$ cat src/rtl/dmem_pkg.sv
// Shared definitions for the byte-lane data memory: funct3 codes, FSM states
// and the alignment / byte-enable helpers used by the lane-steering logic.
package dmem_pkg;

   // RV32I load/store size and sign encodings (funct3)
   localparam logic [2:0] F3_B  = 3'b000;
   localparam logic [2:0] F3_H  = 3'b001;
   localparam logic [2:0] F3_W  = 3'b010;
   localparam logic [2:0] F3_BU = 3'b100;
   localparam logic [2:0] F3_HU = 3'b101;

   typedef enum logic {
      S_INIT,
      S_RUN
   } state_t;

   // True when the access is misaligned for its size, or funct3 is not a legal code
   function automatic logic is_misaligned(input logic [2:0] f3, input logic [1:0] off);
      logic bad;
      case (f3)
         F3_B, F3_BU: bad = 1'b0;
         F3_H, F3_HU: bad = off[0];
         F3_W:        bad = (off != 2'b00);
         default:     bad = 1'b1;
      endcase
      return bad;
   endfunction

   // Byte lanes touched by an access of size f3 at byte offset off
   function automatic logic [3:0] byte_en(input logic [2:0] f3, input logic [1:0] off);
      logic [3:0] be;
      case (f3)
         F3_B, F3_BU: be = 4'b0001 << off;
         F3_H, F3_HU: be = off[1] ? 4'b1100 : 4'b0011;
         F3_W:        be = 4'b1111;
         default:     be = 4'b0000;
      endcase
      return be;
   endfunction

endpackage

$ cat src/rtl/dmem_lane_align.sv
// Lane steering for sub-word accesses: extracts and extends load data from the
// addressed word, and replicates store data across lanes with a byte enable.
module dmem_lane_align
   import dmem_pkg::*;
(
   input  logic [2:0]  i_funct3,
   input  logic [1:0]  i_offset,
   input  logic [31:0] i_rword,
   input  logic [31:0] i_wd,
   output logic [31:0] o_load,
   output logic [31:0] o_wdata,
   output logic [3:0]  o_be,
   output logic        o_misalign
);

   logic [7:0]  w_byte;
   logic [15:0] w_half;

   // Pick the addressed byte/half and extend it according to funct3
   always_comb begin
      // NOTE: every variable gets a default before the case so no path leaves it
      // unassigned; a missing default here would infer a latch.
      w_byte = i_rword[7:0];
      case (i_offset)
         2'd1:    w_byte = i_rword[15:8];
         2'd2:    w_byte = i_rword[23:16];
         2'd3:    w_byte = i_rword[31:24];
         default: w_byte = i_rword[7:0];
      endcase
      w_half = i_offset[1] ? i_rword[31:16] : i_rword[15:0];
      o_load = '0;
      case (i_funct3)
         F3_B:    o_load = {{24{w_byte[7]}}, w_byte};
         F3_BU:   o_load = {24'd0, w_byte};
         F3_H:    o_load = {{16{w_half[15]}}, w_half};
         F3_HU:   o_load = {16'd0, w_half};
         F3_W:    o_load = i_rword;
         default: o_load = '0;
      endcase
   end

   // Replicate store data so every selected lane sees the right bits
   always_comb begin
      o_wdata = i_wd;
      case (i_funct3)
         F3_B, F3_BU: o_wdata = {4{i_wd[7:0]}};
         F3_H, F3_HU: o_wdata = {2{i_wd[15:0]}};
         default:     o_wdata = i_wd;
      endcase
   end

   assign o_be       = byte_en(i_funct3, i_offset);
   assign o_misalign = is_misaligned(i_funct3, i_offset);

endmodule

$ cat src/rtl/dmem_bytelane.sv
// RV32I data memory with sub-word load/store, misalignment and out-of-range
// detection, a sticky store-error flag and a post-reset initialisation sweep.
// Reads are combinational; writes land on the rising edge.
module dmem_bytelane
   import dmem_pkg::*;
#(
   parameter int DEPTH_WORDS = 64,
   parameter int ADDR_W      = 32,
   parameter int INIT_ZERO   = 0
) (
   input  logic              clk,
   input  logic              reset,
   input  logic              WE,
   input  logic [2:0]        funct3,
   input  logic [ADDR_W-1:0] A,
   input  logic [31:0]       WD,
   output logic [31:0]       RD,
   output logic              ready,
   output logic              misalign,
   output logic              oob,
   input  logic              err_clr,
   output logic              err_sticky
);

   localparam int IDX_W = $clog2(DEPTH_WORDS);

   state_t             r_state;
   state_t             w_state_nxt;
   logic [IDX_W-1:0]   r_cnt;
   logic               r_err;
   logic [31:0]        r_mem [DEPTH_WORDS];

   logic [IDX_W-1:0]   w_idx;
   logic               w_oob;
   logic               w_misalign;
   logic               w_bad;
   logic               w_run;
   logic               w_store;
   logic [31:0]        w_rword;
   logic [31:0]        w_load;
   logic [31:0]        w_wdata;
   logic [3:0]         w_be;
   logic [31:0]        w_init_word;

   // Depth is a power of two, so any set bit above the index field is out of
   // range; testing the whole upper field means high address bits never alias.
   assign w_idx   = A[IDX_W+1:2];
   assign w_oob   = |A[ADDR_W-1:IDX_W+2];
   assign w_rword = r_mem[w_idx];
   assign w_bad   = w_misalign | w_oob;
   assign w_run   = (r_state == S_RUN);
   assign w_store = w_run & WE & ~w_bad;

   assign w_init_word = (INIT_ZERO != 0) ? 32'd0 : 32'(r_cnt);

   dmem_lane_align u_lane_align (
      .i_funct3   (funct3),
      .i_offset   (A[1:0]),
      .i_rword    (w_rword),
      .i_wd       (WD),
      .o_load     (w_load),
      .o_wdata    (w_wdata),
      .o_be       (w_be),
      .o_misalign (w_misalign)
   );

   // Next-state logic: the sweep ends on the edge that writes the last word
   always_comb begin
      w_state_nxt = r_state;
      case (r_state)
         S_INIT:  if (r_cnt == IDX_W'(DEPTH_WORDS - 1)) w_state_nxt = S_RUN;
         S_RUN:   w_state_nxt = S_RUN;
         default: w_state_nxt = S_INIT;
      endcase
   end

   // State register and sweep counter
   always_ff @(posedge clk or posedge reset) begin
      // NOTE: sequential state uses non-blocking assignments so every register
      // samples its inputs from before the edge, independent of statement order.
      if (reset) begin
         r_state <= S_INIT;
         r_cnt   <= '0;
      end else begin
         r_state <= w_state_nxt;
         if (r_state == S_INIT) r_cnt <= r_cnt + 1'b1;
      end
   end

   // Sticky store-error flag; a new error wins over a same-cycle clear
   always_ff @(posedge clk or posedge reset) begin
      if (reset) begin
         r_err <= 1'b0;
      end else if (w_run) begin
         if (WE && w_bad)  r_err <= 1'b1;
         else if (err_clr) r_err <= 1'b0;
      end
   end

   // Memory array: init sweep in INIT, byte-lane stores in RUN
   always_ff @(posedge clk) begin
      // NOTE: the array has no reset branch; the INIT sweep rewrites every word
      // after reset, and a reset on the array would prevent RAM inference.
      if (r_state == S_INIT) begin
         r_mem[r_cnt] <= w_init_word;
      end else if (w_store) begin
         for (int b = 0; b < 4; b++) begin
            if (w_be[b]) r_mem[w_idx][8*b +: 8] <= w_wdata[8*b +: 8];
         end
      end
   end

   assign RD         = (w_run && !w_bad) ? w_load : 32'd0;
   assign ready      = w_run;
   assign misalign   = w_misalign;
   assign oob        = w_oob;
   assign err_sticky = r_err;

endmodule
$ cat config.mk
export PLATFORM = asap7
export DESIGN_NAME = dmem_bytelane
export DESIGN_NICKNAME = d
export VERILOG_FILES = /design/src/rtl/dmem_pkg.sv /design/src/rtl/dmem_lane_align.sv /design/src/rtl/dmem_bytelane.sv
export SDC_FILE = /design/constraint.sdc
export NUM_CORES = 2
export LEC_CHECK = 0
export BUFFER_PORTS_ARGS = -buffer_cell BUFx2_ASAP7_75t_R
export CAP_MARGIN = 20
export CORE_MARGIN = 1.2
export CORE_UTILIZATION = 50
export CORNER = BC
export CTS_CLUSTER_DIAMETER = 50
export DETAILED_ROUTE_END_ITERATION = 10
export PLACE_DENSITY = 0.74
export SLEW_MARGIN = 10
export SYNTH_ARGS = -nofsm -noshare
export SYNTH_HDL_FRONTEND = slang
export SYNTH_HIERARCHICAL = 1
export SYNTH_MINIMUM_KEEP_SIZE = 0
export SYNTH_SLANG_ARGS = --single-unit
$ cat constraint.sdc
# times in ps, capacitances in fF
create_clock -name clk -period 930 [get_ports clk]
set_input_delay 93 -clock clk [delete_from_list [all_inputs] [get_ports clk]]
set_output_delay 93 -clock clk [all_outputs]
set_load 10 [all_outputs]
==> metrics.txt <==
# TYPE chip_impl_metric gauge
chip_impl_metric{name="hold_slack",unit="ps"} 24.48
chip_impl_info{name="rsz_0062_raised_after_global_routing",value="false"} 1
chip_impl_metric{name="synthesis.yosys.warnings",unit=""} 33
chip_impl_metric{name="drt-wirelength-per-cell",unit="um"} 3.621
chip_impl_metric{name="fillers",unit=""} 13890
chip_impl_metric{name="fin_cells",unit=""} 11660
chip_impl_metric{name="final.min_clock_period",unit="ps"} 780.2
chip_impl_metric{name="standard_cell_core_area",unit="mm2"} 0.002934
chip_impl_metric{name="hold_viol_final",unit=""} 0
chip_impl_metric{name="ctsHtreeMaxLevel",unit=""} 3
chip_impl_metric{name="post-cts-setup-buffers",unit=""} 0
chip_impl_metric{name="die_height",unit="um"} 56.80
chip_impl_metric{name="grt_remaining_overflow",unit=""} 0
chip_impl_metric{name="post_cts_hold_buffer_count",unit=""} 2
chip_impl_metric{name="gate_count_after_technology_mapping",unit=""} 11700
chip_impl_metric{name="p_total",unit="mW"} 6.848
chip_impl_metric{name="power.share.switching",unit="%"} 22.05
chip_impl_metric{name="setup_viol_count_final",unit=""} 0
chip_impl_metric{name="synthesis.area_per_instance",unit="um2"} 0.1264
chip_impl_metric{name="dr_wl_m4",unit="um"} 6654
chip_impl_metric{name="power.static_leakage",unit="nW"} 1044
chip_impl_metric{name="maxSlewViolCount",unit=""} 66
chip_impl_info{name="tritoncts",value="done"} 1
chip_impl_info{name="worst_r2r_startpoint",value="ready"} 1
chip_impl_metric{name="final_layout_size_suffix_gt1_share",unit="%"} 20.79
chip_impl_metric{name="detail_route.first_pass.iterations",unit=""} 6
chip_impl_info{name="worst_setup_path_start_kind",value="primary input"} 1
chip_impl_metric{name="netlist_area",unit="mm2"} 0.001480
chip_impl_metric{name="cp_num_cells",unit=""} 13
chip_impl_metric{name="detailroute.via_count",unit=""} 113200
chip_impl_metric{name="detail-route-antenna-nets",unit=""} 0
chip_impl_metric{name="clockBufferDepth",unit=""} 3
chip_impl_metric{name="grt_pass1_vias",unit=""} 95830
chip_impl_metric{name="num-nets-final",unit=""} 11040
chip_impl_metric{name="internal_power",unit="mW"} 5.337
chip_impl_metric{name="antenna_cells",unit=""} 0
chip_impl_metric{name="rows",unit=""} 200
chip_impl_metric{name="timing.critical_path.fanout_max",unit=""} 109
chip_impl_info{name="violations",value="max-slew violations"} 1
chip_impl_metric{name="m3WireLength",unit="um"} 20930
chip_impl_metric{name="seqPwrFrac",unit="%"} 48.4
chip_impl_metric{name="pwr_per_cell_area",unit="mW/mm2"} 4548
chip_impl_metric{name="setup-tns-final",unit="ps"} 0
chip_impl_metric{name="cts.repair.resized",unit=""} 0
chip_impl_metric{name="synth_cell_type_count",unit=""} 41
chip_impl_metric{name="grt_pass1_wl",unit="um"} 60080
chip_impl_info{name="root_buffer",value="BUFx16f_ASAP7_75t_R"} 1
chip_impl_metric{name="clock-sinks",unit=""} 2056
chip_impl_metric{name="route.detailed.vias_per_inst",unit=""} 9.710
chip_impl_metric{name="worst_path_largest_cell_delay",unit="ps"} 111
chip_impl_metric{name="max_freq",unit="MHz"} 1282
chip_impl_metric{name="power.combinational.fraction",unit="%"} 7.1
chip_impl_info{name="regToRegEndpoint",value="r_mem[22][18]"} 1
chip_impl_info{name="cp_slowest_cell",value="OA211x2_ASAP7_75t_R"} 1
chip_impl_metric{name="number_of_buffer_and_inverter_stages_on_the_critical_path",unit=""} 3
chip_impl_metric{name="tightestPinTransition",unit="ps"} 440.1
chip_impl_metric{name="design.portCount",unit=""} 107
chip_impl_metric{name="synth-async-reset-ratio",unit="%"} 0.3891
chip_impl_metric{name="final-seq-area",unit="um2"} 600.2
chip_impl_info{name="cpLargestDelayFamily",value="compound AO/OA/AOI/OAI gates"} 1
chip_impl_metric{name="fin_skew",unit="ps"} 15.93
chip_impl_metric{name="synth_sequential_area_ratio",unit="%"} 40.57
chip_impl_metric{name="critPathArrivalTime",unit="ps"} 687
chip_impl_metric{name="cp_data_required_time",unit="ps"} 837
chip_impl_metric{name="chipWidth",unit="um"} 56.80
chip_impl_metric{name="die-area",unit="mm2"} 0.003226
chip_impl_metric{name="io_buffers",unit=""} 106
chip_impl_metric{name="share_clk_of_total_power",unit="%"} 44.6
chip_impl_info{name="status",value="finished with violations"} 1
chip_impl_metric{name="post-route-period-util",unit="%"} 83.89
chip_impl_metric{name="drv.max_cap_violation_count",unit=""} 0
chip_impl_metric{name="max-slew-margin-rel",unit="%"} -37.54
chip_impl_metric{name="multi_input_combinational_cell_area",unit="um2"} 755.6
chip_impl_metric{name="vdd_drop_max",unit="V"} 0.003451
chip_impl_metric{name="layout-area-overhead-vs-synth",unit="%"} 1.753
chip_impl_metric{name="initial_core_util",unit="%"} 50.44
chip_impl_info{name="dominantRegCellSynth",value="DFFHQNx1_ASAP7_75t_R"} 1
chip_impl_info{name="critical_path.endpoint_type",value="primary output"} 1
chip_impl_info{name="timing.critical_path.cells",value="BUFx8 > BUFx6f > OA211x2 > OR3x1 > OA21x2 > AO32x1 > OR3x1 > AO21x1 > AO221x1 > OA211x2 > AO21x1 > AND3x1 > BUFx2"} 1
chip_impl_metric{name="detail_route.wirelength.m2",unit="um"} 13320
chip_impl_metric{name="post-place-cells",unit=""} 11450
chip_impl_metric{name="totalWireLength",unit="um"} 42230
chip_impl_metric{name="postLayoutCoreUtil",unit="%"} 51.32
chip_impl_metric{name="routabilityCongestion",unit=""} 0.6138
chip_impl_info{name="crit_start",value="A[2]"} 1
chip_impl_metric{name="grtUsageTotal",unit="%"} 14.98
chip_impl_metric{name="initialDrtViolationCount",unit=""} 3392
chip_impl_metric{name="clk-insertion-delay-late",unit="ps"} 94
chip_impl_metric{name="rr_worst_depth",unit=""} 9
chip_impl_info{name="min-delay-path-class",value="in -> async"} 1
chip_impl_metric{name="grt_start_max_net_pins",unit=""} 126
chip_impl_info{name="critPathCapture",value="RD[3]"} 1
chip_impl_metric{name="cts_buffers",unit=""} 101
chip_impl_metric{name="place_hpwl",unit="um"} 25720
chip_impl_metric{name="p_switching",unit="mW"} 1.510
chip_impl_metric{name="ys_seq_elements",unit=""} 2056
chip_impl_info{name="setup_crit_path_kind",value="in -> out"} 1
chip_impl_metric{name="worst_setup_hold_path_clk_slew",unit="ps"} 14
chip_impl_metric{name="timing.reg2reg.setup_slack",unit="ps"} 346
chip_impl_metric{name="post_detailed_route_drc_marker_count",unit=""} 0
-- synthesized netlist by cell type, types with 3 or more instances --
cell type / n / share of area, %
AO33x2_ASAP7_75t_R: 26 / 0.26
BUFx3_ASAP7_75t_R: 30 / 0.18
AO222x2_ASAP7_75t_R: 3 / 0.035
AND2x2_ASAP7_75t_R: 203 / 1.2
AOI211x1_ASAP7_75t_R: 26 / 0.31
BUFx2_ASAP7_75t_R: 1130 / 5.6
AO32x1_ASAP7_75t_R: 38 / 0.30
BUFx4f_ASAP7_75t_R: 4 / 0.032
OR5x1_ASAP7_75t_R: 4 / 0.032
BUFx6f_ASAP7_75t_R: 5 / 0.049
AOI21x1_ASAP7_75t_R: 930 / 7.3
AO21x1_ASAP7_75t_R: 1002 / 5.9
NAND2x2_ASAP7_75t_R: 6 / 0.059
AND3x1_ASAP7_75t_R: 1395 / 8.2
NAND3x1_ASAP7_75t_R: 3 / 0.033
OA33x2_ASAP7_75t_R: 72 / 0.71
NOR2x2_ASAP7_75t_R: 40 / 0.39
AO221x1_ASAP7_75t_R: 17 / 0.17
OAI21x1_ASAP7_75t_R: 471 / 3.7
OAI22x1_ASAP7_75t_R: 9 / 0.089
INVx1_ASAP7_75t_R: 861 / 2.5
DFFHQNx1_ASAP7_75t_R: 2048 / 40
OA21x2_ASAP7_75t_R: 391 / 2.7
XNOR2x2_ASAP7_75t_R: 3 / 0.033
AO22x1_ASAP7_75t_R: 5 / 0.044
OA211x2_ASAP7_75t_R: 909 / 7.2
NOR2x1_ASAP7_75t_R: 70 / 0.41
AOI22x1_ASAP7_75t_R: 8 / 0.079
DFFASRHQNx1_ASAP7_75t_R: 8 / 0.20
NAND2x1_ASAP7_75t_R: 1056 / 6.2
OR3x1_ASAP7_75t_R: 753 / 4.5
AND4x1_ASAP7_75t_R: 37 / 0.26
OR4x1_ASAP7_75t_R: 32 / 0.22
OR2x2_ASAP7_75t_R: 97 / 0.57
-- stage by stage --
step,setup slack (ps),area (um2)
after CTS,236.6,1501
after global routing,181.1,1505
after floorplan,384.1,1480
final,149.8,1505
after global placement,227.1,1440
after detailed placement,234.2,1441
-- area by class of cell --
| type | instances | area share (%) |
|---|---|---|
| Tap cell | 602 | 1.166 |
| Inverter | 863 | 2.516 |
| Tie cell | 8 | 0.02324 |
| Multi-Input combinational cell | 7613 | 50.19 |
| Clock buffer | 152 | 3.659 |
| Clock inverter | 38 | 0.2915 |
| Sequential cell | 2056 | 39.87 |
| Timing Repair Buffer | 329 | 2.287 |
-- flip-flops by register name, indices dropped and copies added (netlist names) --
name,flops
r_mem,2048
r_cnt,6
err_sticky,1
ready,1
-- cell families (layout without fill, tap and decap cells) --
kind of cell	count (synthesis)	count (layout)	synth area share [%]
AO/OA/AOI/OAI	3910	3910	28.86
AND/OR/NAND/NOR	3699	3699	22.15
flip-flops	2056	2056	40.57
buffers and inverters	2032	1382	8.379
XOR/XNOR	4	4	0.04336
other	1	8	0.002956
-- routing by layer --
layer / part of all wire [%] / vias to the layer above / global-route usage [%]
M1: - / 39280 / -
M2: 32 / 62370 / 33.99
M3: 50 / 10650 / 31.38
M4: 16 / 895 / 4.530
M5: 3.0 / 16 / 2.782
M6: 0.081 / 6 / 0.06821
M7: 0.069 / - / 0.08702
-- layout by cell type, fill, tap and decap left out, types with 9 or more instances in the layout --
cell type             Yosys  layout
AO21x2_ASAP7_75t_R        0      11
NOR2x2_ASAP7_75t_R       40      40
BUFx4f_ASAP7_75t_R        4      14
AND3x1_ASAP7_75t_R     1395    1395
OA211x2_ASAP7_75t_R     909     909
OR4x1_ASAP7_75t_R        32      32
DFFHQNx1_ASAP7_75t_R   2048    2048
AO32x1_ASAP7_75t_R       38      38
OA33x2_ASAP7_75t_R       72      72
BUFx6f_ASAP7_75t_R        5      63
AO33x2_ASAP7_75t_R       26      26
OR3x1_ASAP7_75t_R       753     753
BUFx24_ASAP7_75t_R        0     110
NOR2x1_ASAP7_75t_R       70      70
AND2x2_ASAP7_75t_R      203     203
BUFx12_ASAP7_75t_R        0      22
AO21x1_ASAP7_75t_R     1002     991
BUFx3_ASAP7_75t_R        30     140
OAI21x1_ASAP7_75t_R     471     471
AND4x1_ASAP7_75t_R       37      36
AOI21x1_ASAP7_75t_R     930     930
BUFx2_ASAP7_75t_R      1130     113
INVx3_ASAP7_75t_R         0      23
INVx1_ASAP7_75t_R       861     857
NAND2x1_ASAP7_75t_R    1056    1056
OR2x2_ASAP7_75t_R        97      97
AOI211x1_ASAP7_75t_R     26      26
AO221x1_ASAP7_75t_R      17      14
OAI22x1_ASAP7_75t_R       9       9
OA21x2_ASAP7_75t_R      391     391
-- worst min path at each step --
stage	from	to	slack (ps)	cells past startpoint
6_report	reset	err_sticky	24	3
3_5_place_dp	r_mem[13][23]	r_mem[13][23]	34	1
3_3_place_gp	r_mem[51][25]	r_mem[51][25]	34	1
4_1_cts	reset	err_sticky	3	3
2_1_floorplan	r_mem[45][29]	r_mem[45][29]	33	1
5_1_grt	reset	err_sticky	18	3
-- power groups by stage --
| stage | sequential [mW] | clock, mW | combinational (mW) |
|---|---|---|---|
| after CTS | 3.32 | 3.04 | 0.465 |
| final | 3.31 | 3.05 | 0.483 |
| after detailed placement | 3.43 | 0 | 0.463 |
| after global routing | 3.31 | 3.13 | 0.487 |
| after global placement | 3.43 | 0 | 0.462 |
| after floorplan | 3.43 | 0 | 0.370 |
-- worst register-to-register path: stages, from the launching register on --
cell and delay, ps:
DFFASRHQNx1_ASAP7_75t_R 80, INVx1_ASAP7_75t_R 27, NAND2x1_ASAP7_75t_R 20, AOI21x1_ASAP7_75t_R 57
BUFx3_ASAP7_75t_R 42, AO21x1_ASAP7_75t_R 32, AOI211x1_ASAP7_75t_R 64, BUFx6f_ASAP7_75t_R 49
NAND2x1_ASAP7_75t_R 176, AO21x1_ASAP7_75t_R 25
No activity file was read; power rests on OpenSTA's default activity.
